`config.mk`:
```
export PLATFORM = ihp-sg13g2
export DESIGN_NAME = ps2_rx_fifo
export DESIGN_NICKNAME = d
export VERILOG_FILES = /design/src/rtl/ps2_rx_fifo.sv
export SDC_FILE = /design/constraint.sdc
export NUM_CORES = 1
export LEC_CHECK = 0
export BUFFER_PORTS_ARGS = -buffer_cell sg13g2_buf_2
export CORE_MARGIN = 20
export CORE_UTILIZATION = 23
export CTS_BUF_LIST = sg13g2_buf_4 sg13g2_buf_8
export CTS_CLUSTER_SIZE = 5
export DETAILED_ROUTE_END_ITERATION = 6
export PLACE_DENSITY = 0.38
export SYNTH_ARGS = -nofsm -noshare
export SYNTH_HDL_FRONTEND = slang
export SYNTH_SLANG_ARGS = --single-unit
```
`constraint.sdc`:
```
create_clock -name clk -period 1.65 [get_ports clk]
set_input_delay 0 -clock clk [delete_from_list [all_inputs] [get_ports clk]]
set_output_delay 0 -clock clk [all_outputs]
set_load 0.05 [all_outputs]
```
`src/rtl/ps2_rx_fifo.sv`:
```
// rtl/ps2_rx_fifo.sv - PS/2 receive deframer with scancode FIFO; optional partial-frame timeout under PS2_TIMEOUT_EN
module ps2_rx_fifo #(
  parameter int FIFO_DEPTH  = 8,
  parameter int SYNC_STAGES = 3,
  parameter int TIMEOUT_CYC = 50000
) (
  input  logic       clk,
  input  logic       clr,
  input  logic       ps2_clk,
  input  logic       ps2_data,
  input  logic       nextdata_n,
  output logic [7:0] data,
  output logic       ready,
  output logic       overflow,
  output logic       frame_err
);

  localparam int AW = $clog2(FIFO_DEPTH);
  localparam int CW = AW + 1;

  typedef enum logic [1:0] {
    S_IDLE  = 2'd0,
    S_RECV  = 2'd1,
    S_CHECK = 2'd2
  } state_t;

  // ---------------------------------------------------------------
  // Line synchronizers and falling-edge detect
  // ---------------------------------------------------------------
  logic [SYNC_STAGES-1:0] clk_sync_q;
  logic [SYNC_STAGES-1:0] data_sync_q;
  logic                   clk_prev_q;
  logic                   fall;
  logic                   bit_in;

  // Shift raw lines through the sync chains; idle-high reset avoids a false edge
  always_ff @(posedge clk) begin
    if (clr) begin
      clk_sync_q  <= '1;
      data_sync_q <= '1;
      clk_prev_q  <= 1'b1;
    end else begin
      clk_sync_q  <= {clk_sync_q[SYNC_STAGES-2:0], ps2_clk};
      data_sync_q <= {data_sync_q[SYNC_STAGES-2:0], ps2_data};
      clk_prev_q  <= clk_sync_q[SYNC_STAGES-1];
    end
  end

  assign fall   = clk_prev_q & ~clk_sync_q[SYNC_STAGES-1];
  assign bit_in = data_sync_q[SYNC_STAGES-1];

  // ---------------------------------------------------------------
  // Partial-frame timeout
  // ---------------------------------------------------------------
  state_t state_q, state_d;
  logic   timeout;

`ifdef PS2_TIMEOUT_EN
  localparam int TW = $clog2(TIMEOUT_CYC + 1);
  logic [TW-1:0] to_q, to_d;

  // Count idle cycles inside RECV; any ps2_clk falling edge restarts the count
  always_comb begin
    to_d = '0;
    if (state_q == S_RECV && !fall) begin
      to_d = to_q + 1'b1;
    end
  end

  assign timeout = (state_q == S_RECV) && !fall && (to_q == TW'(TIMEOUT_CYC - 1));

  // Timeout counter register
  always_ff @(posedge clk) begin
    if (clr) begin
      to_q <= '0;
    end else begin
      to_q <= to_d;
    end
  end
`else
  logic unused_timeout_cyc;
  assign unused_timeout_cyc = ^TIMEOUT_CYC;
  assign timeout            = 1'b0;
`endif

  // ---------------------------------------------------------------
  // Deframing FSM
  // ---------------------------------------------------------------
  logic [3:0] cnt_q, cnt_d;
  logic [7:0] shift_q, shift_d;
  logic       par_q, par_d;
  logic       stop_q, stop_d;
  logic       frame_good;

  // Next-state logic: collect start, 8 data bits LSB first, parity, stop; judge in CHECK
  always_comb begin
    state_d    = state_q;
    cnt_d      = cnt_q;
    shift_d    = shift_q;
    par_d      = par_q;
    stop_d     = stop_q;
    frame_good = 1'b0;
    frame_err  = 1'b0;
    case (state_q)
      S_IDLE: begin
        if (fall && !bit_in) begin
          cnt_d   = 4'd1;
          state_d = S_RECV;
        end
      end
      S_RECV: begin
        if (timeout) begin
          cnt_d   = 4'd0;
          state_d = S_IDLE;
        end else if (fall) begin
          if (cnt_q <= 4'd8) begin
            shift_d = {bit_in, shift_q[7:1]};
            cnt_d   = cnt_q + 4'd1;
          end else if (cnt_q == 4'd9) begin
            par_d = bit_in;
            cnt_d = cnt_q + 4'd1;
          end else begin
            stop_d  = bit_in;
            cnt_d   = 4'd0;
            state_d = S_CHECK;
          end
        end
      end
      S_CHECK: begin
        // Odd parity: data bits plus parity bit must contain an odd number of ones
        if ((^shift_q ^ par_q) && stop_q) begin
          frame_good = 1'b1;
        end else begin
          frame_err = 1'b1;
        end
        state_d = S_IDLE;
      end
      default: begin
        cnt_d   = 4'd0;
        state_d = S_IDLE;
      end
    endcase
  end

  // FSM and frame shift registers
  always_ff @(posedge clk) begin
    if (clr) begin
      state_q <= S_IDLE;
      cnt_q   <= 4'd0;
      shift_q <= 8'h00;
      par_q   <= 1'b0;
      stop_q  <= 1'b0;
    end else begin
      state_q <= state_d;
      cnt_q   <= cnt_d;
      shift_q <= shift_d;
      par_q   <= par_d;
      stop_q  <= stop_d;
    end
  end

  // ---------------------------------------------------------------
  // Scancode FIFO
  // ---------------------------------------------------------------
  logic [7:0]    mem_q [FIFO_DEPTH];
  logic [AW-1:0] wr_ptr_q, wr_ptr_d;
  logic [AW-1:0] rd_ptr_q, rd_ptr_d;
  logic [CW-1:0] fcnt_q, fcnt_d;
  logic [7:0]    last_q, last_d;
  logic          ovf_q, ovf_d;
  logic          full;
  logic          pop;
  logic          push;

  assign ready = (fcnt_q != '0);
  assign full  = (fcnt_q == CW'(FIFO_DEPTH));
  assign pop   = ready & ~nextdata_n;
  // A pop in the same cycle frees the slot, so a good frame still lands when full
  assign push  = frame_good & (~full | pop);

  // Pointer, occupancy, last-popped and sticky overflow next-state
  always_comb begin
    wr_ptr_d = wr_ptr_q;
    rd_ptr_d = rd_ptr_q;
    fcnt_d   = fcnt_q;
    last_d   = last_q;
    ovf_d    = ovf_q;
    if (push) begin
      wr_ptr_d = wr_ptr_q + 1'b1;
    end
    if (pop) begin
      rd_ptr_d = rd_ptr_q + 1'b1;
      last_d   = mem_q[rd_ptr_q];
    end
    if (push && !pop) begin
      fcnt_d = fcnt_q + 1'b1;
    end else if (pop && !push) begin
      fcnt_d = fcnt_q - 1'b1;
    end
    if (pop) begin
      ovf_d = 1'b0;
    end else if (frame_good && full) begin
      ovf_d = 1'b1;
    end
  end

  // FIFO control registers
  always_ff @(posedge clk) begin
    if (clr) begin
      wr_ptr_q <= '0;
      rd_ptr_q <= '0;
      fcnt_q   <= '0;
      last_q   <= 8'h00;
      ovf_q    <= 1'b0;
    end else begin
      wr_ptr_q <= wr_ptr_d;
      rd_ptr_q <= rd_ptr_d;
      fcnt_q   <= fcnt_d;
      last_q   <= last_d;
      ovf_q    <= ovf_d;
    end
  end

  // FIFO storage; contents are only observed while occupied, so no reset needed
  always_ff @(posedge clk) begin
    if (push) begin
      mem_q[wr_ptr_q] <= shift_q;
    end
  end

  assign data     = ready ? mem_q[rd_ptr_q] : last_q;
  assign overflow = ovf_q;

endmodule

```
Word level (Yosys, flattened, before mapping)
Memory sizes are Yosys's and may differ from the RTL's. A register that Yosys moved wholly into a read port is not among the register bits.
Cells that the tools add are included.
W data, S select, Z words.
{"block": "totals", "mem_bits_rw": 64, "inputBits": 5, "n_memories": 1, "out_inout_bits": 11, "wordCells": 78, "reg_bits": 42}
{"block": "op_classes", "n_eq_ne": 8, "reduce_logical": 18, "n_lt_le_gt_ge": 1, "addsub": 5, "n_bitwise": 11, "mux": 21}
{"name": "mem_q", "words": 8, "word_bits": 8, "read_ports": 1, "rd_clocked_by_memory_dff": 1, "write_ports": 1, "line_no": "165", "source": "logic [7:0] mem_q [FIFO_DEPTH];"}
{"operator": "$mux W4", "n": 6}
{"operator": "$pmux W4 S3", "n": 1}
{"operator": "$reduce_and A4 Y1", "n": 3}
{"operator": "$add A4 B1 Y4 const B", "n": 2}
{"operator": "$eq A4 B4 Y1 const B", "n": 2}
{"operator": "$mux W2", "n": 4}
{"operator": "$mux W8", "n": 1}
{"operator": "$ne A2 B2 Y1 const B", "n": 4}
{"operator": "$reduce_xor A8 Y1", "n": 1}
{"operator": "$add A3 B1 Y3 const B", "n": 2}
{"operator": "$mux W1", "n": 6}
{"operator": "$mux W3", "n": 2}
{"operator": "$not A1 Y1", "n": 6}
{"operator": "$reduce_and A3 Y1", "n": 2}
{"operator": "$logic_and A1 B1 Y1", "n": 5}
{"operator": "$le A4 B4 Y1 const B", "n": 1}
{"operator": "$pmux W2 S2", "n": 1}
{"operator": "$reduce_bool A4 Y1", "n": 1}
{"operator": "$sub A4 B1 Y4 const B", "n": 1}
{"operator": "$and A1 B1 Y1", "n": 3}
{"operator": "$logic_not A1 Y1", "n": 3}
{"operator": "$eq A2 B1 Y1 const B", "n": 1}
{"operator": "$eq A2 B2 Y1 const B", "n": 1}
{"operator": "$logic_not A2 Y1", "n": 1}
{"operator": "other kinds (4)", "n": 4}

Longest topological paths before layout
Gate-level depths: netlist (run 1).
{"block": "depth", "depth_word": 10, "depth_mapped": 9, "depth_no_buf": 7}

Worst setup path before layout (run 1)
OpenSTA, ideal clock, no wires.
{"block": "synth_path", "kind": "register -> register", "startpoint": "reg shift_q[3]", "endpoint": "mem mem_q[0][1]", "arrival_time_ps": 1347, "period_less_slack_ps": 1469, "setup_slack_ps": 181, "path_stages_with_launch": 9, "required_ps": 1528, "setup_time_ps": 122, "n_path_buf": 1, "cell_sequence": "dfrbpq_1 > xnor2_1 > xnor2_1 > xnor2_1 > mux2_2 > nand2b_2 > nor4_2 > buf_4 > mux2_1"}
{"block": "synth_between", "elab_chain_cells": 8}
{"item": "start: declaration", "line_no": "90", "source": "logic [7:0] shift_q, shift_d;"}
{"item": "start signal: assignment", "line_no": "156", "source": "shift_q <= shift_d;"}
{"item": "$reduce_xor A8 Y1", "line_no": "131", "source": "if ((^shift_q ^ par_q) && stop_q) begin"}
{"item": "$xor A1 B1 Y1", "line_no": "131"}
{"item": "$logic_and A1 B1 Y1", "line_no": "131"}
{"item": "$mux W1", "line_no": "131"}
{"item": "$mux W1", "line_no": "104", "source": "case (state_q)"}
{"item": "$and A1 B1 Y1", "line_no": "179", "source": "assign push = frame_good & (~full | pop);"}
{"item": "$mux W1", "line_no": "226", "source": "if (push) begin"}
{"item": "$mux W1 (not written as such)", "line_no": "227", "source": "mem_q[wr_ptr_q] <= shift_q;"}
{"item": "end: declaration", "line_no": "165"}
Every way passes these cells.

Final worst setup path (run 1)
{"block": "layout_path", "startpoint": "reg shift_q[4]", "endpoint": "mem mem_q[0][5]"}
Same word-level chain as after synthesis.

==> results.tsv, run 1 <==
metric	value	unit
Clock Path Buffers	2	
area growth from synthesis to final layout	15.3	%
clock sink count	109	
number of antenna repair diodes	0	
failing checks	max-fanout violations	
number of nets still failing antenna checks after routing	0	
crit path max fanout	8	
post-synthesis sequential element count	109	
CTS buffer count	17	
number of different library cells in the post-synthesis netlist	34	
count of unresolved DRC violations after routing	0	
Worst Setup Slack, final	0.0793	ns
Netlist Area Pre-Place	0.00953	mm2
layout filler cell count	2711	
placeable core region	0.0407	mm2
via count of the first global-routing pass	3504	
die extent in y	244	um
nature of the critical path startpoint	flop	
power density of the placed cells	562	mW/mm2
Max transition margin	86.7	%
routed wire length per instance	29.3	um
number of top-level pins	16	
Total Routed Length	16400	um
final count of negative-setup-slack endpoints	0	
number of core rows	53	
ratio of cells with drive above 1 in the final layout	10.7	%
post-synthesis mux area share	24.5	%
GRT Total Usage	3.89	%
Initial Util	23.4	%
number of max-fanout violations in the final report	1	
count of final max-slew check failures	0	
Root Buffer Master	sg13g2_buf_8	
portion of the post-synthesis area used by sequential elements	56.1	%
unrepaired setup endpoints after global routing	yes	
Layout Skew	0.00753	ns
Final Total Pwr	6.18	mW
clock period minus final worst setup slack	1.57	ns
pin count of the biggest net entering global routing	17	
Crit path arrival time	1.69	ns
leakage power summed over all cells	1900	nW
peak ir drop on the vdd network	5170	uV
fraction of synthesized cell area in xor and xnor cells	2.29	%
overflow left after global routing	0	
Worst path max stage delay	0.23	ns
required time of the worst setup path	1.77	ns
average footprint of a synthesized cell	23.2	um2
crit-path cells	xnor2_1 > xnor2_1 > xnor2_1 > mux2_2 > nand2b_2 > nor4_2 > buf_8 > mux2_1	
first-iteration detailed-routing DRC count	94	
via-per-instance ratio	5.68	
wire length of the first global-routing pass	25100	um
largest family of logic cells by synthesized area	multiplexers	
Die Span X	244	um
Clk Latency, worst-skew pair	0.24	ns
Setup Total Neg Slack	0	ns
post-detailed-placement half-perimeter wirelength	11800	um
final layout net count	563	
Hold Vio Cnt, Final	0	
Syn Inst Count	411	
critical path start-end classification	flop to flop	
count of max-cap constraint violations	0	
worst slack after detailed placement	-0.00599	ns
element type at the critical path end	flop	
status	finished with violations	
clock tree from TritonCTS	done	
type of the worst min-delay path	input pin to flop	
total number of tap cells	0	
CP max-delay cell	sg13g2_mux2_2	
area fraction in compound gates after synthesis	2.21	%
Final Cycle Share	95.2	%
routability cong.	0.453	
crit-path most repeated cell	sg13g2_xnor2_1	
clock input transition at the sequential cells of the worst setup and hold paths	0.03	ns
CTS H-Tree Depth	4	
first drt pass iteration count	4	
# port buffers	15	
worst slack on hold paths	0.158	ns
via count of the routed design	3173	
Yosys Warn Count	1	
Die Outline Area	0.0593	mm2
number of antenna violations at the first check in global routing	0	
highest clock rate	0.637	GHz
share of synthesized cell area in and, or, nand and nor gates	10.7	%
transition time at the pin with the least slew margin	0.333	ns
==> routing by layer <==
metal | wire, um | global-route usage (%) | part of all wire (%)
Metal5 | 0 | 0 | 0
Metal4 | 152 | 0 | 0.93
Metal3 | 7930 | 6.81 | 48
Metal2 | 8310 | 8.97 | 51
==> power breakdown <==
part / total [mW] / internal (mW) / switching (mW)
clock: 1.42 / 0.758 / 0.662
combinational: 0.920 / 0.422 / 0.498
sequential: 3.84 / 3.74 / 0.0989
total: 6.18 / 4.92 / 1.26
==> worst max-delay path: cells and delay by family, from the launching register on <==
kind / cells / cell delay, ns
and+or+nand+nor: 2 / 0.35
muxes: 2 / 0.39
DFF: 1 / 0.20
xor gates and xnor gates: 3 / 0.37
buffers and inverters: 1 / 0.14
==> layout make-up <==
type | count | area (um2) | area share (%)
Timing Repair Buffer | 59 | 615 | 5.60
Sequential cell | 109 | 5350 | 48.7
Clock inverter | 3 | 16.3 | 0.149
Tie cell | 109 | 791 | 7.20
Multi-Input combinational cell | 257 | 3780 | 34.4
Clock buffer | 17 | 401 | 3.65
Inverter | 5 | 27.2 | 0.248
==> logic make-up after synthesis <==
family          count (synthesis)
other cells                     1
xor+xnor                       15
simple gates                  109
buf+inv                        44
mux                           111
flops                         109
compound gates                 22
==> flip-flops by register name (all words and copies together), names as in the netlist, named ones only <==
name / cells
clk_prev_q: 1
clk_sync_q: 3
cnt_q: 4
data_sync_q: 3
fcnt_q: 4
last_q: 8
mem_q: 64
overflow: 1
par_q: 1
rd_ptr_q: 3
shift_q: 8
state_q: 2
stop_q: 1
wr_ptr_q: 3
==> cell usage in the layout (no fill, tap or decap), drive strengths merged, types with 10 or more instances in the layout <==
cell and count:
xnor2 11, mux2 95, dfrbpq 109, tiehi 109
buf 73, mux4 16, or2 10, nand2 11
nor2b 13, nor2 34, o21ai 11, nor3 12
==> through the flow <==
step / cell area, um2 / util [%] / std cells
finish: 11000 / 27.0 / 559
global route: 11000 / 27.0 / 559
CTS: 10900 / 26.9 / 555
detailed placement: 10500 / 25.7 / 532
global placement: 10500 / 25.7 / 532
floorplan: 10300 / - / 519
==> what timing repair did <==
| action | CTS | global route |
|---|---|---|
| pin swaps | 0 | 4 |
| setup buffers | 0 | 4 |
| hold buffers | 3 | 0 |
| endpoints found under the setup margin | 15 | 56 |
| resized for setup | 2 | 5 |
| cloned | 0 | 0 |
| hold endpoints to repair | 4 | 0 |
==> cells in the mapped netlist <==
cell type / number / area share (%)
sg13g2_nor2b_1: 13 / 1.2
sg13g2_a21o_1: 1 / 0.13
sg13g2_o21ai_1: 11 / 1.0
sg13g2_dfrbpq_1: 109 / 56
sg13g2_a21oi_2: 1 / 0.15
sg13g2_buf_4: 11 / 1.7
sg13g2_and2_1: 2 / 0.19
sg13g2_or4_1: 1 / 0.15
sg13g2_buf_1: 25 / 1.9
sg13g2_nor2_2: 1 / 0.11
sg13g2_mux2_1: 93 / 18
sg13g2_nand3_1: 6 / 0.57
sg13g2_nor3_2: 2 / 0.34
sg13g2_tiehi: 1 / 0.076
sg13g2_nand2b_2: 1 / 0.15
sg13g2_xnor2_1: 11 / 1.7
sg13g2_a22oi_1: 1 / 0.11
sg13g2_a21oi_1: 8 / 0.76
sg13g2_nand4_1: 4 / 0.46
sg13g2_nor4_1: 2 / 0.23
sg13g2_or3_1: 3 / 0.40
sg13g2_nand2b_1: 4 / 0.38
sg13g2_nor4_2: 4 / 0.91
sg13g2_nor2_1: 33 / 2.5
sg13g2_mux2_2: 2 / 0.42
sg13g2_buf_2: 3 / 0.29
sg13g2_mux4_1: 16 / 6.4
sg13g2_nand2_1: 11 / 0.84
sg13g2_inv_1: 5 / 0.29
sg13g2_xor2_1: 4 / 0.61
sg13g2_and4_1: 1 / 0.15
sg13g2_nor3_1: 10 / 0.95
sg13g2_and3_2: 1 / 0.13
sg13g2_or2_1: 10 / 0.95
==> path summary, 6_finish.rpt <==
kind / startpoint / end / slack [ns] / cells past startpoint
worst max-delay path: shift_q[4] / mem_q[0][5] / 0.08 / 8
worst max register to register: shift_q[4] / mem_q[0][5] / 0.08 / 8
worst min register to register: data_sync_q[0] / data_sync_q[1] / 0.29 / 1
worst min-delay path: nextdata_n / overflow / 0.16 / 5
Power figures use the tool's default switching activity.
==> inputs of run 2 (changes only) <==
- CTS_BUF_LIST: sg13g2_buf_4 sg13g2_buf_8 -> sg13g2_buf_16
==> results.tsv, run 2 (synthesized netlist as in run 1, its figures left out) <==
metric	value	unit
register name with the most flops	mem_q	
post-detailed-placement half-perimeter wirelength	11800	um
post-route Metal2 wirelength	8450	um
number of top-level pins	16	
number of max-fanout violations in the final report	1	
GRT Total Usage	3.91	%
Root Buffer Master	sg13g2_buf_16	
origin of the critical flop-to-flop path	shift_q[4]	
area growth from synthesis to final layout	19.6	%
power density of the placed cells	618	mW/mm2
crit path from	shift_q[4]	
leakage power summed over all cells	1890	nW
peak ir drop on the vdd network	8150	uV
Clk Latency, worst-skew pair	0.23	ns
largest registers ranked by flip-flop count	mem_q (64), last_q (8), shift_q (8)	
routed wire length on Metal3	7850	um
routed wire length per instance	29.2	um
Final Total Pwr	7.04	mW
Largest register FFs	64	
number of antenna repair diodes	0	
Clock Path Buffers	2	
footprint of the flip-flops and latches	0.00535	mm2
count of final max-slew check failures	0	
overflow left after global routing	0	
crit-path most repeated cell	sg13g2_xnor2_1	
critical path start-end classification	flop to flop	
final layout net count	567	
first drt pass iteration count	4	
most frequent standard cell in the layout excluding fill and tap cells	sg13g2_tiehi	
transition time at the pin with the least slew margin	0.332	ns
Worst Reg2Reg Path Length in Cells	9	
failing checks	max-fanout violations	
Final Non-Filler Cells	563	
number of core rows	53	
final count of negative-setup-slack endpoints	0	
nature of the critical path startpoint	flop	
crit-path cells	xnor2_1 > xnor2_1 > xnor2_1 > mux2_2 > nand2b_2 > nor4_2 > buf_8 > buf_1 > mux2_1	
via count of the first global-routing pass	3509	
required time of the worst setup path	1.76	ns
number of nets still failing antenna checks after routing	0	
worst slack on hold paths	0.164	ns
total number of tap cells	0	
ratio of cells with drive above 1 in the final layout	11.2	%
via count of the routed design	3177	
via-per-instance ratio	5.64	
Die Span X	244	um
element type at the critical path end	flop	
end point of the critical path	mem_q[1][7]	
Layout Skew	0.0216	ns
status	finished with violations	
CTS buffer count	17	
placeable core region	0.0407	mm2
clock period minus final worst setup slack	1.63	ns
Worst path max stage delay	0.23	ns
Initial Util	23.4	%
Hold Vio Cnt, Final	0	
unrepaired setup endpoints after global routing	yes	
Max transition margin	86.7	%
layout filler cell count	2684	
register-to-register setup slack	0.02	ns
# port buffers	15	
pin count of the biggest net entering global routing	17	
clock input transition at the sequential cells of the worst setup and hold paths	0.03	ns
Total Routed Length	16400	um
die extent in y	244	um
worst hold start	nextdata_n	
highest clock rate	0.615	GHz
finished layout cell area	0.0114	mm2
count of unresolved DRC violations after routing	0	
Die Outline Area	0.0593	mm2
final core utilization	28.0	%
clock sink count	109	
CTS H-Tree Depth	4	
Placed Instances	532	
wire length of the first global-routing pass	25100	um
clock tree from TritonCTS	done	
Crit path arrival time	1.74	ns
Metal4 routed wirelength	119	um
CP max-delay cell	sg13g2_mux2_2	
type of the worst min-delay path	input pin to flop	
Final Cycle Share	98.6	%
count of max-cap constraint violations	0	
first-iteration detailed-routing DRC count	73	
crit path max fanout	8	
FF-to-FF End	mem_q[1][7]	
leading cell types in the layout, fill and taps excluded	sg13g2_tiehi, sg13g2_dfrbpq_1, sg13g2_mux2_1	
number of antenna violations at the first check in global routing	0	
Multi-input gate area	0.00379	mm2
routability cong.	0.453	
cell area after placement	0.0105	mm2
## run 2: changes by cell type in the layout (fill, tap and decap cells not counted)
cell             delta
sg13g2_buf_16      +17
sg13g2_nor2b_2      +1
sg13g2_buf_1        +3
sg13g2_dfrbpq_1     -1
sg13g2_dfrbpq_2     +1
sg13g2_buf_2        +1
sg13g2_nor2b_1      -1
sg13g2_buf_8       -17
## run 2: worst max-delay path: cells and delay by family, from the launching register on
kind / cells / cell delay (ns)
mux: 2 / 0.38
xor+xnor: 3 / 0.37
buf+inv: 2 / 0.22
flops: 1 / 0.19
simple gates: 2 / 0.36
## run 2: timing repair
item / CTS / global route
setup buffers: 0 / 8
hold endpoints to repair: 4 / 0
setup endpoints to repair: 5 / 61
hold buffers: 3 / 0
pin swaps: 0 / 6
resized for setup: 2 / 8
## run 2: area by class of cell
cell class              instances  area share (%)
repair buffers                 63            5.67
flip-flops and latches        109            47.0
clock buffers                  17            6.77
clock inverters                 3           0.143
inverters                       5           0.239
multi-input cells             257            33.2
tie cells                     109            6.95
## run 2: how the worst min path moves through the flow
stage / to / depth (start not counted)
global route: overflow / 5
CTS: overflow / 5
floorplan: clk_sync_q[0] / 1
finish: overflow / 5
global placement: data_sync_q[0] / 2
detailed placement: data_sync_q[0] / 2
## run 2: metrics by stage
stage          setup WS [ns]  TNS (ns)
3_5_place_dp        -0.00599   -0.0171
2_1_floorplan          0.181         0
3_3_place_gp          0.0346         0
5_1_grt              -0.0426    -0.132
4_1_cts               0.0132         0
6_report              0.0238         0
## run 2: report_power, final
group	switching [mW]	internal, mW
Clock	0.785	1.49
Combinational	0.498	0.422
Sequential	0.0989	3.74
Total	1.38	5.66
## run 2: layer usage
metal | global-route usage, % | share of wire (%)
Metal5 | 0 | 0.030
Metal4 | 0 | 0.72
Metal3 | 6.59 | 48
Metal2 | 9.32 | 51
==> inputs of run 3 (changes only) <==
- CORE_ASPECT_RATIO: not set -> 1.25
==> results.tsv, run 3 (synthesized netlist as in run 1, its figures left out) <==
metric	value	unit
nature of the critical path startpoint	flop	
CTS buffer count	17	
first drt pass iteration count	4	
clock period minus final worst setup slack	1.54	ns
type of the worst min-delay path	input pin to flop	
final count of negative-setup-slack endpoints	0	
count of max-cap constraint violations	0	
CTS H-Tree Depth	4	
pin count of the biggest net entering global routing	17	
internal power component	5.63	mW
Max transition margin	87.9	%
number of nets still failing antenna checks after routing	0	
CP Buf/Inv Count	1	
wire length of the first global-routing pass	25300	um
transition time at the pin with the least slew margin	0.304	ns
GRT Total Usage	3.93	%
unrepaired setup endpoints after global routing	yes	
count of final max-slew check failures	0	
Initial Util	23.5	%
largest registers ranked by flip-flop count	mem_q (64), last_q (8), shift_q (8)	
clock share of power	32.4	%
failing checks	max-fanout violations	
Net Sw Frac	19.6	%
Sequential Power Share	54.7	%
Hold Vio Cnt, Final	0	
die extent in y	268	um
Final Non-Filler Cells	568	
via-per-instance ratio	5.52	
Die Span X	222	um
number of core rows	59	
crit-path cells	xnor2_1 > xnor2_1 > xnor2_1 > mux2_2 > nand2b_2 > nor4_2 > buf_8 > mux2_1	
clock input transition at the sequential cells of the worst setup and hold paths	0.03	ns
element type at the critical path end	flop	
status	finished with violations	
Die Outline Area	0.0594	mm2
Total Routed Length	16700	um
placeable core region	0.0405	mm2
Worst path max stage delay	0.22	ns
power density of the placed cells	616	mW/mm2
Root Buffer Master	sg13g2_buf_16	
Gate power share	12.9	%
count of unresolved DRC violations after routing	0	
Crit path arrival time	1.64	ns
CP max-delay cell	sg13g2_mux2_2	
final core utilization	28.1	%
P_sw	1.37	mW
most frequent standard cell in the layout excluding fill and tap cells	sg13g2_tiehi	
Final Total Pwr	7.00	mW
Final Cycle Share	93.4	%
Largest register FFs	64	
routed wire length per instance	29.5	um
via count of the first global-routing pass	3475	
Clock Path Buffers	2	
total number of tap cells	0	
# port buffers	15	
clock tree from TritonCTS	done	
number of antenna violations at the first check in global routing	0	
critical path start-end classification	flop to flop	
number of antenna repair diodes	0	
via count of the routed design	3133	
clock sink count	109	
crit path max fanout	8	
leakage power summed over all cells	1870	nW
crit-path most repeated cell	sg13g2_xnor2_1	
first-iteration detailed-routing DRC count	77	
number of max-fanout violations in the final report	1	
required time of the worst setup path	1.75	ns
cell family contributing the most delay on the critical path	multiplexers	
leading cell types in the layout, fill and taps excluded	sg13g2_tiehi, sg13g2_dfrbpq_1, sg13g2_mux2_1	
Placed Instances	536	
highest clock rate	0.649	GHz
routability cong.	0.453	
number of top-level pins	16	
final layout net count	572	
ratio of cells with drive above 1 in the final layout	10.7	%
Layout Skew	0.0117	ns
peak ir drop on the vdd network	5770	uV
area growth from synthesis to final layout	19.4	%
register name with the most flops	mem_q	
overflow left after global routing	0	
Clk Latency, worst-skew pair	0.22	ns
register-to-register setup slack	0.11	ns
post-detailed-placement half-perimeter wirelength	12500	um
-- run 3: changes by cell type in the layout (fill, tap and decap cells not counted) --
| cell | delta |
|---|---|
| sg13g2_dfrbpq_1 | +2 |
| sg13g2_dfrbpq_2 | -2 |
| sg13g2_buf_1 | +5 |
| sg13g2_buf_4 | +1 |
| sg13g2_buf_2 | +3 |
| sg13g2_buf_8 | -4 |
-- run 3: timing repair --
item,CTS,global route
hold buffers,3,0
setup buffers,0,9
endpoints found under the setup margin,8,57
pin swaps,0,8
gates resized for setup,1,11
endpoints found under the hold margin,5,0
-- run 3: worst reg2reg max path: stages, from the launching register on --
cell	delay, ns
sg13g2_dfrbpq_2	0.20
sg13g2_xnor2_1	0.10
sg13g2_xnor2_1	0.12
sg13g2_xnor2_1	0.13
sg13g2_mux2_2	0.22
sg13g2_nand2b_2	0.17
sg13g2_nor4_2	0.19
sg13g2_buf_8	0.14
sg13g2_mux2_1	0.17
-- run 3: power groups by stage --
stage / clock network (mW) / registers [mW] / logic, mW
6_report: 2.27 / 3.83 / 0.905
5_1_grt: 2.42 / 3.84 / 0.997
4_1_cts: 2.34 / 3.83 / 0.926
3_5_place_dp: 0 / 3.86 / 0.918
3_3_place_gp: 0 / 3.86 / 0.914
2_1_floorplan: 0 / 3.81 / 0.742
-- run 3: worst paths after layout --
| path | from | to | depth (start not counted) |
|---|---|---|---|
| worst max-delay path | shift_q[3] | mem_q[2][5] | 8 |
| worst min-delay path | nextdata_n | overflow | 5 |
| worst max register to register | shift_q[3] | mem_q[2][5] | 8 |
| worst min register to register | clk_sync_q[1] | clk_sync_q[2] | 1 |
-- run 3: final cells by class --
cell class                 instances  area, um2
clock buffer                      17        771
multi-input combinational        257       3790
inverter                           5       27.2
timing repair buffer              68        630
clock inverter                     3       16.3
tie                              109        791
fill                            2676      29100
sequential                       109       5350
-- run 3: routing by layer --
layer   global-route usage, %  routed length (um)  up-vias  part of all wire [%]
Metal1                      -                   -     1738                     -
Metal3                   6.32                7310       12                    44
Metal5                      0                   0        -                     0
Metal2                   9.65                9330     1383                    56
Metal4                 0.0436                 109        0                  0.65
-- run 3: metrics by stage --
step	instance area (um2)	setup TNS [ns]	hold slack [ns]	setup slack, ns
after floorplan	10300	0	0.105	0.181
after global placement	10400	0	0.171	0.0326
after detailed placement	10400	-0.0352	0.167	-0.00968
after CTS	11300	0	0.166	0.0142
after global routing	11400	-0.0817	0.216	-0.0326
final	11400	0	0.187	0.108
